<file path="src/rtl/alu_seq_param.sv">
// alu_seq_param: handshaked ALU with single-cycle arithmetic/logic and bit-serial shifts
module alu_seq_param #(
    parameter int WIDTH = 32,
    parameter int SHW   = 5
) (
    input  logic             clk,
    input  logic             rst,
    input  logic             in_valid,
    output logic             in_ready,
    input  logic [WIDTH-1:0] A,
    input  logic [WIDTH-1:0] B,
    input  logic             Cin,
    input  logic             DinL,
    input  logic             DinR,
    input  logic [3:0]       sel,
    input  logic [SHW-1:0]   shamt,
    output logic [WIDTH-1:0] F,
    output logic             Cout,
    output logic             zero,
    output logic             neg,
    output logic             ovf,
    output logic             out_valid,
    input  logic             out_ready
);
    typedef enum logic [1:0] {IDLE, SHIFT, DONE} state_t;

    state_t           r_state, w_next;
    logic [SHW-1:0]   r_cnt;
    logic             r_left, r_fill;
    logic             w_accept, w_arith, w_cout, w_ovf, w_out;
    logic [WIDTH-1:0] w_y, w_log, w_res, w_shf;
    logic [WIDTH:0]   w_sum;

    // State register; reset aborts any operation in flight
    always_ff @(posedge clk or posedge rst) begin
        if (rst) r_state <= IDLE;
        else     r_state <= w_next;
    end

    // Handshake and next-state; a retiring DONE may accept the next request in the same cycle
    always_comb begin
        w_next    = r_state;
        in_ready  = 1'b0;
        out_valid = 1'b0;
        case (r_state)
            IDLE:    in_ready = 1'b1;
            SHIFT:   w_next = (r_cnt == SHW'(1)) ? DONE : SHIFT;
            DONE: begin
                out_valid = 1'b1;
                in_ready  = out_ready;
                w_next    = out_ready ? IDLE : DONE;
            end
            default: w_next = IDLE;
        endcase
        w_accept = in_valid && in_ready;
        if (w_accept) w_next = (sel[3] && shamt != '0) ? SHIFT : DONE;
    end

    // Single-cycle result for arithmetic, logic and zero-distance shifts; one shift step for SHIFT
    always_comb begin
        w_arith = sel[3:2] == 2'b00;
        w_y     = sel[1:0] == 2'b00 ? '0 : sel[1:0] == 2'b01 ? B : sel[1:0] == 2'b10 ? ~B : '1;
        w_sum   = {1'b0, A} + {1'b0, w_y} + {{WIDTH{1'b0}}, Cin};
        w_log   = sel[1:0] == 2'b00 ? A & B : sel[1:0] == 2'b01 ? A | B : sel[1:0] == 2'b10 ? A ^ B : ~A;
        w_res   = sel[3] ? A : sel[2] ? w_log : w_sum[WIDTH-1:0];
        w_cout  = w_arith && w_sum[WIDTH];
        w_ovf   = w_arith && (A[WIDTH-1] == w_y[WIDTH-1]) && (w_sum[WIDTH-1] != A[WIDTH-1]);
        w_shf   = r_left ? {F[WIDTH-2:0], r_fill} : {r_fill, F[WIDTH-1:1]};
        w_out   = r_left ? F[WIDTH-1] : F[0];
    end

    // Result/flag registers: load on acceptance, then shift one bit per SHIFT cycle
    always_ff @(posedge clk or posedge rst) begin
        if (rst) begin
            F      <= '0;
            Cout   <= 1'b0;
            zero   <= 1'b0;
            neg    <= 1'b0;
            ovf    <= 1'b0;
            r_cnt  <= '0;
            r_left <= 1'b0;
            r_fill <= 1'b0;
        end else if (w_accept) begin
            F      <= w_res;
            Cout   <= w_cout;
            zero   <= w_res == '0;
            neg    <= w_res[WIDTH-1];
            ovf    <= w_ovf;
            r_cnt  <= shamt;
            r_left <= sel[2];
            r_fill <= sel[2] ? DinL : DinR;
        end else if (r_state == SHIFT) begin
            F      <= w_shf;
            Cout   <= w_out;
            zero   <= w_shf == '0;
            neg    <= w_shf[WIDTH-1];
            r_cnt  <= r_cnt - SHW'(1);
        end
    end
endmodule

</file>
<file path="config.mk">
export PLATFORM = asap7
export DESIGN_NAME = alu_seq_param
export DESIGN_NICKNAME = d
export VERILOG_FILES = /design/src/rtl/alu_seq_param.sv
export SDC_FILE = /design/constraint.sdc
export NUM_CORES = 1
export LEC_CHECK = 0
export BUFFER_PORTS_ARGS = -buffer_cell BUFx2_ASAP7_75t_R
export CORE_ASPECT_RATIO = 1.5
export CORE_UTILIZATION = 40
export CORNER = BC
export DETAILED_ROUTE_END_ITERATION = 8
export PLACE_DENSITY = 0.69
export SYNTH_ARGS = -nofsm -noshare
export SYNTH_HDL_FRONTEND = slang
export SYNTH_SLANG_ARGS = --single-unit
</file>
<file path="constraint.sdc">
# times in ps, capacitances in fF
create_clock -name clk -period 485 [get_ports clk]
set_input_delay 48.5 -clock clk [delete_from_list [all_inputs] [get_ports clk]]
set_output_delay 48.5 -clock clk [all_outputs]
set_load 2 [all_outputs]
</file>
=== Word level (Yosys, flattened, before mapping) ===
Cells that the tools add are included.

* Add/subtract/negate cells: 3
* Equality and inequality tests: 8
* Multiplexer cells: 28
* Bitwise logic cells: 5
* Reductions and logical operators: 12

{| class="wikitable"
|+ Operator list
! kind !! number
|-
| $mux W32 || 11
|-
| $logic_not A32 Y1 || 2
|-
| $not A32 Y32 || 2
|-
| $add A32 B32 Y33 || 1
|-
| $add A33 B1 Y33 || 1
|-
| $and A32 B32 Y32 || 1
|-
| $or A32 B32 Y32 || 1
|-
| $xor A32 B32 Y32 || 1
|-
| $mux W5 || 2
|-
| $mux W1 || 9
|-
| $mux W2 || 4
|-
| $logic_not A2 Y1 || 3
|-
| $pmux W2 S3 || 1
|-
| $eq A5 B1 Y1 const B || 1
|-
| $logic_and A1 B1 Y1 || 5
|-
| $reduce_bool A5 Y1 || 1
|-
| $sub A5 B1 Y5 const B || 1
|-
| $eq A2 B1 Y1 const B || 2
|-
| $eq A2 B2 Y1 const B || 2
|-
| $ne A2 B2 Y1 const B || 1
|-
| $pmux W1 S2 || 1
|-
| $reduce_bool A2 Y1 || 1
|-
| $eq A1 B1 Y1 || 1
|-
| $ne A1 B1 Y1 || 1
|}

* Register bits: 45
* Input port bits: 80
* Output and inout port bits: 38
* Logic and storage cells: 65

=== Longest topological paths before layout ===
Gate-level depths: netlist of the first run.

* Depth after elaboration: 10
* Depth in mapped cells: 23
* Gate-level depth less buffers: 17

=== Worst setup path before layout of the first run ===
No wires, ideal clock.

* Path kind: input port to flip-flop
* From: input sel[0]
* To: register zero
* Library setup time: 14.6 ps
* Arrival: 516.8 ps
* Slack: -46.4 ps
* Cell stages on the path: 23
* Cells stage by stage: BUFx3 -> BUFx3 -> BUFx2 -> BUFx2 -> BUFx2 -> BUFx2 -> NAND2x1 -> OAI21x1 -> FAx1 -> INVx1 -> FAx1 -> INVx1 -> MAJx2 -> MAJx2 -> AO221x1 -> AO21x1 -> XOR2x2 -> OAI21x1 -> AND3x1 -> AND5x1 -> AND5x1 -> AND5x1 -> AO21x2

* Cells in the longest elaborated chain, start to end: 10

{| class="wikitable"
|+ Ends and longest elaborated chain
! item !! line !! text
|-
| start: declaration || 15 || <nowiki>input logic [3:0] sel,</nowiki>
|-
| $eq A2 B2 Y1 || 62, 64 ||
|-
| $mux W32 (3 in a row) || 62 || <nowiki>w_y = sel[1:0] == 2'b00 ? '0 : sel[1:0] == 2'b01 ? B : sel[1:0] == 2'b10 ? ~B : '1;</nowiki>
|-
| $add A32 B32 Y33 || 63 || <nowiki>w_sum = {1'b0, A} + {1'b0, w_y} + {{WIDTH{1'b0}}, Cin};</nowiki>
|-
| $add A33 B1 Y33 || 63 ||
|-
| $mux W32 (*) (2 in a row) || 65 || <nowiki>w_res = sel[3] ? A : sel[2] ? w_log : w_sum[WIDTH-1:0];</nowiki>
|-
| $logic_not A32 Y1 (*) || 86 || <nowiki>zero <= w_res == '0;</nowiki>
|-
| $mux W1 (*) || 83 || <nowiki>end else if (w_accept) begin</nowiki>
|-
| end signal: assignment || 77 || <nowiki>zero <= 1'b0;</nowiki>
|-
| end signal: assignment || 86 ||
|-
| end signal: assignment || 95 || <nowiki>zero <= w_shf == '0;</nowiki>
|-
| end: declaration || 19 || <nowiki>output logic zero,</nowiki>
|}

Every way passes the cells marked *; elsewhere a longest branch is shown, timed or not.
A chain may end at the register's enable or synchronous reset.

=== Worst setup path in the final report of the first run ===
Same ends and word-level chain as after synthesis.

==> results.tsv, run 1 <==
metric	value	unit
p_leak	0.0762	uW
grt_max_degree	55	
post-cts-setup-buffer-count	0	
dr.pass1.iters	5	
hpwlAfterDp	2650	um
rsz0062_at_grt	false	
path_buf_inv	2	
place_congestion	0.620	
die_w	16.5	um
grt_pass1_vias	10100	
hold_start	shamt[0]	
startpoint_type	input port	
crit_type	input port to register	
cap_violations	0	
powerDensity	10400	nW/um^2
fillers	1687	
cp.arrival	433	ps
crit_chain	BUFx2 > BUFx6f > AND2x2 > AO21x1 > XOR2x2 > AND4x1 > AO22x1 > AOI211x1 > OAI21x1 > XNOR2x1 > AO221x1 > AND5x1 > AND5x1 > AND5x1 > AO21x2	
drt_iter0_drc	318	
grt_overflow	0	
drv_slew	0	
yosysTopAreaCell	AO21x1	
drtAntennaViolNets	0	
setup_viol	0	
postCtsHoldBufs	0	
diodes	0	
die_h	23.7	um
cts_tree	done	
insertion_delay	38	ps
core-area	311	um^2
fin_crit	409	ps
cts_root_buffer	BUFx8	
critPathTopFamily	compound AO/OA/AOI/OAI gates	
yosysSeqAreaShare	13.3	%
cp-end-kind	register	
clockBufferDepth	2	
numPortBuffers	117	
synth_ff_type	DFFASRHQNx1	
finalHoldViolations	0	
drt-total-wl	3320	um
worstHoldPathCells	3	
synth_most_common_cell	AO21x1	
synth_top_cell_area_share	14.3	%
layout.nets	1321	
initial_core_util	40.4	%
grt_use_total	9.86	%
postCtsResizedCells	0	
worst-r2r-setup-slack	142	ps
worstHoldEndpoint	r_cnt[0]	
hold_path_class	input port to register	
synth_area_per_cell	0.110	um^2
die_area	391	um^2
cts_sinks	44	
r2r-start	r_state[1]	
synth_cell_types	49	
rr_endpoint	zero	
drive_above_1_share	41.3	%
synth_area_leaders	AO21x1, DFFASRHQNx1, AND2x2	
startpoint	sel[0]	
path_common_cell	AND5x1	
required	509	ps
wire_per_inst	2.37	um
syn-instance-count	1146	
tightestPinTransition	113	ps
seq_area	16.7	um^2
vdd_drop_max	0.00543	V
outcome	completed	
clock.fmax	2440	MHz
multi_input_area	96.0	um^2
yosysWarningCount	1	
vias	11300	
clkTransAtPathRegs	13	ps
cts_max_level	2	
drc	0	
p_total	1410	uW
synth_area	126	um^2
skew	2.50	ps
ios	118	
critPathMaxFanout	29	
grt_pass1_wl	5070	um
max_stage_delay	34	ps
rows	80	
syn_to_final_growth	8.71	%
synth-seq-cells	44	
cts_made_buffers	5	
drt-vias-per-instance	8.04	
async_reset_ff_share	100	%
max-slew-margin-rel	64.7	%
tns	0	ps
cp_slowest_cell	AOI211x1	
min_period_over_period	84.4	%
ys_top_cells_by_count	AO21x1, INVx1, AND2x2	
ff2ff_path_depth	10	
-- per-layer routing --
layer	vias up	wire [um]	GRT usage [%]
M1	4318	-	-
M2	6198	1120	20.6
M3	655	1820	23.0
M4	83	281	1.60
M5	0	96	2.01
M6	0	0	0
M7	-	0	0
-- placed cells by master, fill, tap and decap left out, types with 8 or more instances in the layout --
cell type and count:
AND3x1 22, OA22x2 33, AND2x2 112, DFFASRHQNx1 44, AOI21x1 29, BUFx2 118, TIEHIx1 44, BUFx3 19
NAND2x1 37, OR3x1 18, AO21x1 206, OAI22x1 12, AO221x1 26, AND5x1 10, NOR2x1 20, OR2x2 30
OA21x2 37, MAJx2 17, INVx1 118, OA211x2 81, XNOR2x2 22, AO32x1 8, AND4x1 22, OAI21x1 40
XOR2x2 14, AO22x1 43
-- worst register-to-register path, delay by kind of cell (launching register included) --
kind               cells  stage delay, ps
AOI/OAI and AO/OA      3              73
DFF                    1              52
and+or+nand+nor        7             206
-- worst max path at each step --
stage | slack [ps] | cells after the start | endpoint
2_1_floorplan | 0.1 | 23 | zero
3_3_place_gp | 50 | 18 | zero
3_5_place_dp | 48 | 18 | zero
4_1_cts | 87 | 18 | zero
5_1_grt | 74 | 18 | zero
6_report | 76 | 15 | zero
-- final cells by class --
type	count	area share (%)
tie	44	1.41
clock buffer	7	0.821
sequential	44	12.2
clock inverter	1	0.0640
timing repair buffer	141	7.99
multi-input combinational	883	70.2
inverter	120	3.86
tap	160	3.41
-- flip-flops by register name, summed over array words and instances, names as in the netlist --
name,count
Cout,1
F,32
ovf,1
r_cnt,5
r_fill,1
r_left,1
r_state,2
zero,1
-- metrics by stage --
| stage | setup WS [ps] | hold WS [ps] | std cells | util, % | instance area, um^2 |
|---|---|---|---|---|---|
| 2_1_floorplan | 0.103 | 40.2 | 1189 | - | 128 |
| 3_3_place_gp | 49.6 | 43.7 | 1392 | 43.5 | 135 |
| 3_5_place_dp | 48.3 | 43.8 | 1392 | 43.5 | 135 |
| 4_1_cts | 86.5 | 24.3 | 1400 | 43.9 | 137 |
| 5_1_grt | 74.0 | 23.9 | 1400 | 43.9 | 137 |
| 6_report | 75.9 | 24.3 | 1400 | 43.9 | 137 |
-- logic make-up after synthesis --
logic type,share of synthesized area (%)
AO/OA/AOI/OAI,48.3
AND/OR/NAND/NOR,21.1
buffers and inverters,10.3
flip-flops,13.3
XOR/XNOR,4.87
adder cells (fa/ha/maj),2.10
other,0.0348
-- power breakdown --
part	internal [uW]	switching (uW)	total [uW]	leakage, uW
Sequential	241	79.9	320	0.00511
Clock	59.9	47.1	107	0.00102
Combinational	485	503	987	0.0701
Total	785	630	1410	0.0762
No activity file was read; power rests on OpenSTA's default activity.
==> run 2: changes to the inputs <==
==> constraint.sdc (replaced) <==
# times in ps, capacitances in fF
create_clock -name clk -period 332 [get_ports clk]
set_input_delay 33.2 -clock clk [delete_from_list [all_inputs] [get_ports clk]]
set_output_delay 33.2 -clock clk [all_outputs]
set_load 2 [all_outputs]
==> results.tsv, run 2 (synthesis gave the netlist of run 1 again) <==
metric	value	unit
diodes	0	
p_clk_share	7.0	%
largest_register_ffs	32	
cts_root_buffer	BUFx8	
grt_max_degree	38	
die_h	23.7	um
grt_overflow	0	
p_seq_share	21.2	%
clkTransAtPathRegs	13	ps
intPower	1260	uW
clock.fmax	2830	MHz
vias	12100	
critPathMaxFanout	4	
syn_to_final_growth	25.0	%
final_common_cell	BUFx3	
top_regs	F (32), r_cnt (5), r_state (2)	
numPortBuffers	117	
cp-end-kind	register	
drtAntennaViolNets	0	
wire_per_inst	2.18	um
core-area	311	um^2
dp_worst_setup_slack	-70.1	ps
failed_checks	negative setup slack	
startpoint_type	input port	
powerDensity	14100	nW/um^2
p_leak	0.0925	uW
fin_crit	354	ps
drc	0	
finalHoldViolations	0	
fin_util	50.5	%
layout.nets	1537	
tightestPinTransition	132	ps
cap_violations	0	
setup_viol	2	
drt_iter0_drc	339	
cts_made_buffers	5	
required	355	ps
fillers	1715	
cp.arrival	376	ps
switching_share	42.9	%
rows	80	
regMostFlops	F	
crit_type	input port to register	
hpwlAfterDp	2900	um
die_w	16.5	um
max-slew-margin-rel	58.8	%
grt_use_total	10.6	%
outcome	complete, but fails checks	
grt_pass1_wl	5430	um
drv_slew	0	
die_area	391	um^2
dr.pass1.iters	4	
place_congestion	0.619	
skew	2.45	ps
mostFrequentLayoutCells	BUFx3, AO21x1, INVx1, BUFx2, AND2x2	
insertion_delay	37	ps
cts_sinks	44	
ios	118	
fin_ws	-21.7	ps
hold_path_class	input port to register	
clockBufferDepth	2	
p_switching	949	uW
drive_above_1_share	50.3	%
vdd_drop_max	0.00793	V
p_total	2210	uW
cts_max_level	2	
combinationalPowerShare	71.7	%
min_period_over_period	107	%
drt-vias-per-instance	7.47	
grt_pass1_vias	11000	
rsz0062_at_grt	true	
initial_core_util	40.4	%
cts_tree	done	
drt-total-wl	3520	um
==> run 2: cell types whose count changed in the layout (fill, tap and decap cells not counted), sizes merged <==
| cell | before | now |
|---|---|---|
| BUF | 148 | 364 |
==> run 2: final cells by class <==
cell class	instances	area, um^2	share of cell area [%]
multi-input cells	883	96.1	61.2
repair buffers	357	31.3	19.9
flip-flops and latches	44	16.7	10.6
inverters	120	5.29	3.37
well taps	160	4.67	2.97
tie cells	44	1.92	1.22
clock buffers	7	1.12	0.714
clock inverters	1	0.0875	0.0557
==> run 2: stage by stage <==
| step | std cells | hold WS, ps | area [um^2] | TNS, ps |
|---|---|---|---|---|
| detailed placement | 1600 | 43.1 | 155 | -376 |
| global placement | 1600 | 42.7 | 155 | -340 |
| global route | 1616 | 9.44 | 157 | -29.9 |
| CTS | 1612 | 9.82 | 157 | -23.8 |
| floorplan | 1189 | 33.8 | 129 | -674 |
| finish | 1616 | 10.5 | 157 | -22.7 |
==> run 2: critical path: stages <==
cell and delay, ps:
BUFx4f 13, NAND2x2 9, OAI21x1 11, FAx1 20, INVx1 18, BUFx3 17
OA21x2 16, OA22x2 23, AO221x1 26, AO221x2 32, XNOR2x1 11, AO21x1 16
AND5x1 27, AND5x1 32, AND5x1 28, AND5x1 26, AO21x2 15
==> run 2: worst paths after layout <==
check                                start       end  slack [ps]  depth (start not counted)
worst max register to register  r_state[1]      zero          27                         10
min in group asynchronous              rst      F[5]          24                          2
worst min register to register      r_fill    r_fill          44                          1
worst max-delay path                  B[0]      zero         -22                         17
worst min-delay path              shamt[0]  r_cnt[0]          11                          3
max in group asynchronous              rst     F[21]         231                          3
==> run 2: power by group through the flow <==
stage	Clock (uW)	Combinational, uW	Sequential, uW
floorplan	0	1230	449
global placement	0	1560	469
detailed placement	0	1570	473
CTS	158	1580	468
global route	164	1650	477
finish	156	1590	469
==> run 2: layer usage <==
metal	vias to the layer above	wire (um)	GRT usage, %
M7	-	0	0
M6	0	0	0
M5	0	91	1.87
M4	66	346	1.71
M3	716	1940	24.7
M2	6539	1140	22.3
M1	4749	-	-
==> run 2: repair_timing <==
action                                  4_1_cts  5_1_grt
gates resized for setup                       6        8
hold buffers                                  0        0
endpoints found under the setup margin        3        4
setup buffers                                 4        2
pin swaps                                    11       19
gates cloned                                  0        2
==> run 3: changes to the inputs <==
--- a/config.mk
+++ b/config.mk
@@ -11,6 +11,8 @@
 export CORNER = BC
 export DETAILED_ROUTE_END_ITERATION = 8
 export PLACE_DENSITY = 0.69
+export SLEW_MARGIN = 30
 export SYNTH_ARGS = -nofsm -noshare
 export SYNTH_HDL_FRONTEND = slang
 export SYNTH_SLANG_ARGS = --single-unit
+export TNS_END_PERCENT = 1
==> results.tsv, run 3 (synthesis gave the netlist of run 1 again) <==
metric	value	unit
fin_ws	-18.1	ps
drv_slew	0	
hold_path_class	input port to register	
place_congestion	0.609	
clkTransAtPathRegs	14	ps
p_leak	0.0927	uW
clock.fmax	2860	MHz
finalHoldViolations	0	
postCtsHoldBufs	0	
insertion_delay	38	ps
grt_overflow	0	
ios	118	
cp.arrival	373	ps
setup_viol	1	
die_w	16.5	um
grt_pass1_wl	5510	um
regMostFlops	F	
grt_pass1_vias	11200	
drive_above_1_share	50.5	%
drtAntennaViolNets	0	
dr.pass1.iters	4	
dp_worst_setup_slack	-64.2	ps
cts_sinks	44	
numPortBuffers	117	
rsz0062_at_grt	true	
powerDensity	13900	nW/um^2
syn_to_final_growth	25.3	%
min_period_over_period	105	%
required	355	ps
largest_register_ffs	32	
fillers	1725	
clockBufferDepth	2	
crit_chain	BUFx4f > BUFx6f > BUFx12f > AO21x1 > XOR2x2 > AND4x2 > AND4x1 > OA21x2 > AO211x2 > XNOR2x2 > AO221x1 > AND5x1 > AND5x1 > AND5x1 > AO21x2	
max_stage_delay	30	ps
drt-vias-per-instance	7.53	
cts_tree	done	
vias	12200	
startpoint_type	input port	
layout.nets	1546	
p_total	2190	uW
cts_made_buffers	5	
fin_crit	350	ps
grt_max_degree	38	
cp_slowest_cell	AND5x1	
drc	0	
cts_max_level	2	
drt-total-wl	3520	um
drt_iter0_drc	330	
grt_use_total	10.7	%
critPathMaxFanout	26	
final_common_cell	BUFx3	
crit_type	input port to register	
failed_checks	negative setup slack	
hpwlAfterDp	2940	um
cts_root_buffer	BUFx8	
hold_slack	8.07	ps
wl_m2	1150	um
outcome	complete, but fails checks	
diodes	0	
max-slew-margin-rel	50.9	%
path_common_cell	AND5x1	
die_h	23.7	um
wl_m3	1960	um
tns	-18.1	ps
skew	2.96	ps
tightestPinTransition	157	ps
initial_core_util	40.4	%
mostFrequentLayoutCells	BUFx3, AO21x1, INVx1, BUFx2, AND2x2	
m4_length	329	um
vdd_drop_max	0.00775	V
cap_violations	0	
rows	80	
wire_per_inst	2.17	um
core-area	311	um^2
cp-end-kind	register	
top_regs	F (32), r_cnt (5), r_state (2)	
die_area	391	um^2
[run 3: per-stage QoR]
stage | area, um^2 | util, % | instances
final | 158 | 50.6 | 1623
after global routing | 158 | 50.6 | 1623
after CTS | 157 | 50.3 | 1619
after detailed placement | 155 | 49.7 | 1606
after global placement | 155 | 49.7 | 1606
after floorplan | 129 | - | 1189
[run 3: where the power goes]
part / internal, uW / total [uW] / switching, uW
clock network: 70.0 / 137 / 66.7
registers: 352 / 468 / 116
logic: 819 / 1590 / 769
[run 3: worst max-delay path: cells and delay by family]
kind	cells	cell delay (ps)
simple gates	5	138
compound gates	5	91
buf+inv	3	49
xor+xnor	2	45
[run 3: repair_timing]
item / in CTS / in global routing
cloned: 1 / 0
setup endpoints to repair: 3 / 3
setup buffers: 6 / 4
gates resized for setup: 10 / 11
pin swaps: 18 / 22
[run 3: final timing paths]
kind                             from        to  slack, ps  cells after the start
setup reg to reg           r_state[1]      zero         30                     10
min in group asynchronous         rst  r_cnt[4]         31                      2
hold / removal               shamt[0]  r_cnt[0]          8                      3
hold reg to reg                r_fill    r_fill         46                      1
setup / recovery               sel[1]      zero        -18                     15
max in group asynchronous         rst     F[31]        222                      3
[run 3: layer usage]
layer  share of wire [%]  vias up  global-route usage [%]
M7                     0        -                       0
M6                     0        0                       0
M5                   2.4        0                    1.79
M4                   9.3       69                    1.88
M3                    56      691                    25.2
M2                    33     6701                    22.2
M1                     -     4765                       -
[run 3: area by class of cell]
cell class                      count  area (um^2)  share of cell area, %
Tap cell                          160         4.67                   2.96
Sequential cell                    44         16.7                   10.6
Clock buffer                        5        0.875                  0.555
Timing Repair Buffer              366         31.9                   20.3
Inverter                          120         5.29                   3.36
Multi-Input combinational cell    883         96.1                   61.0
Tie cell                           44         1.92                   1.22
Clock inverter                      1       0.0729                 0.0463
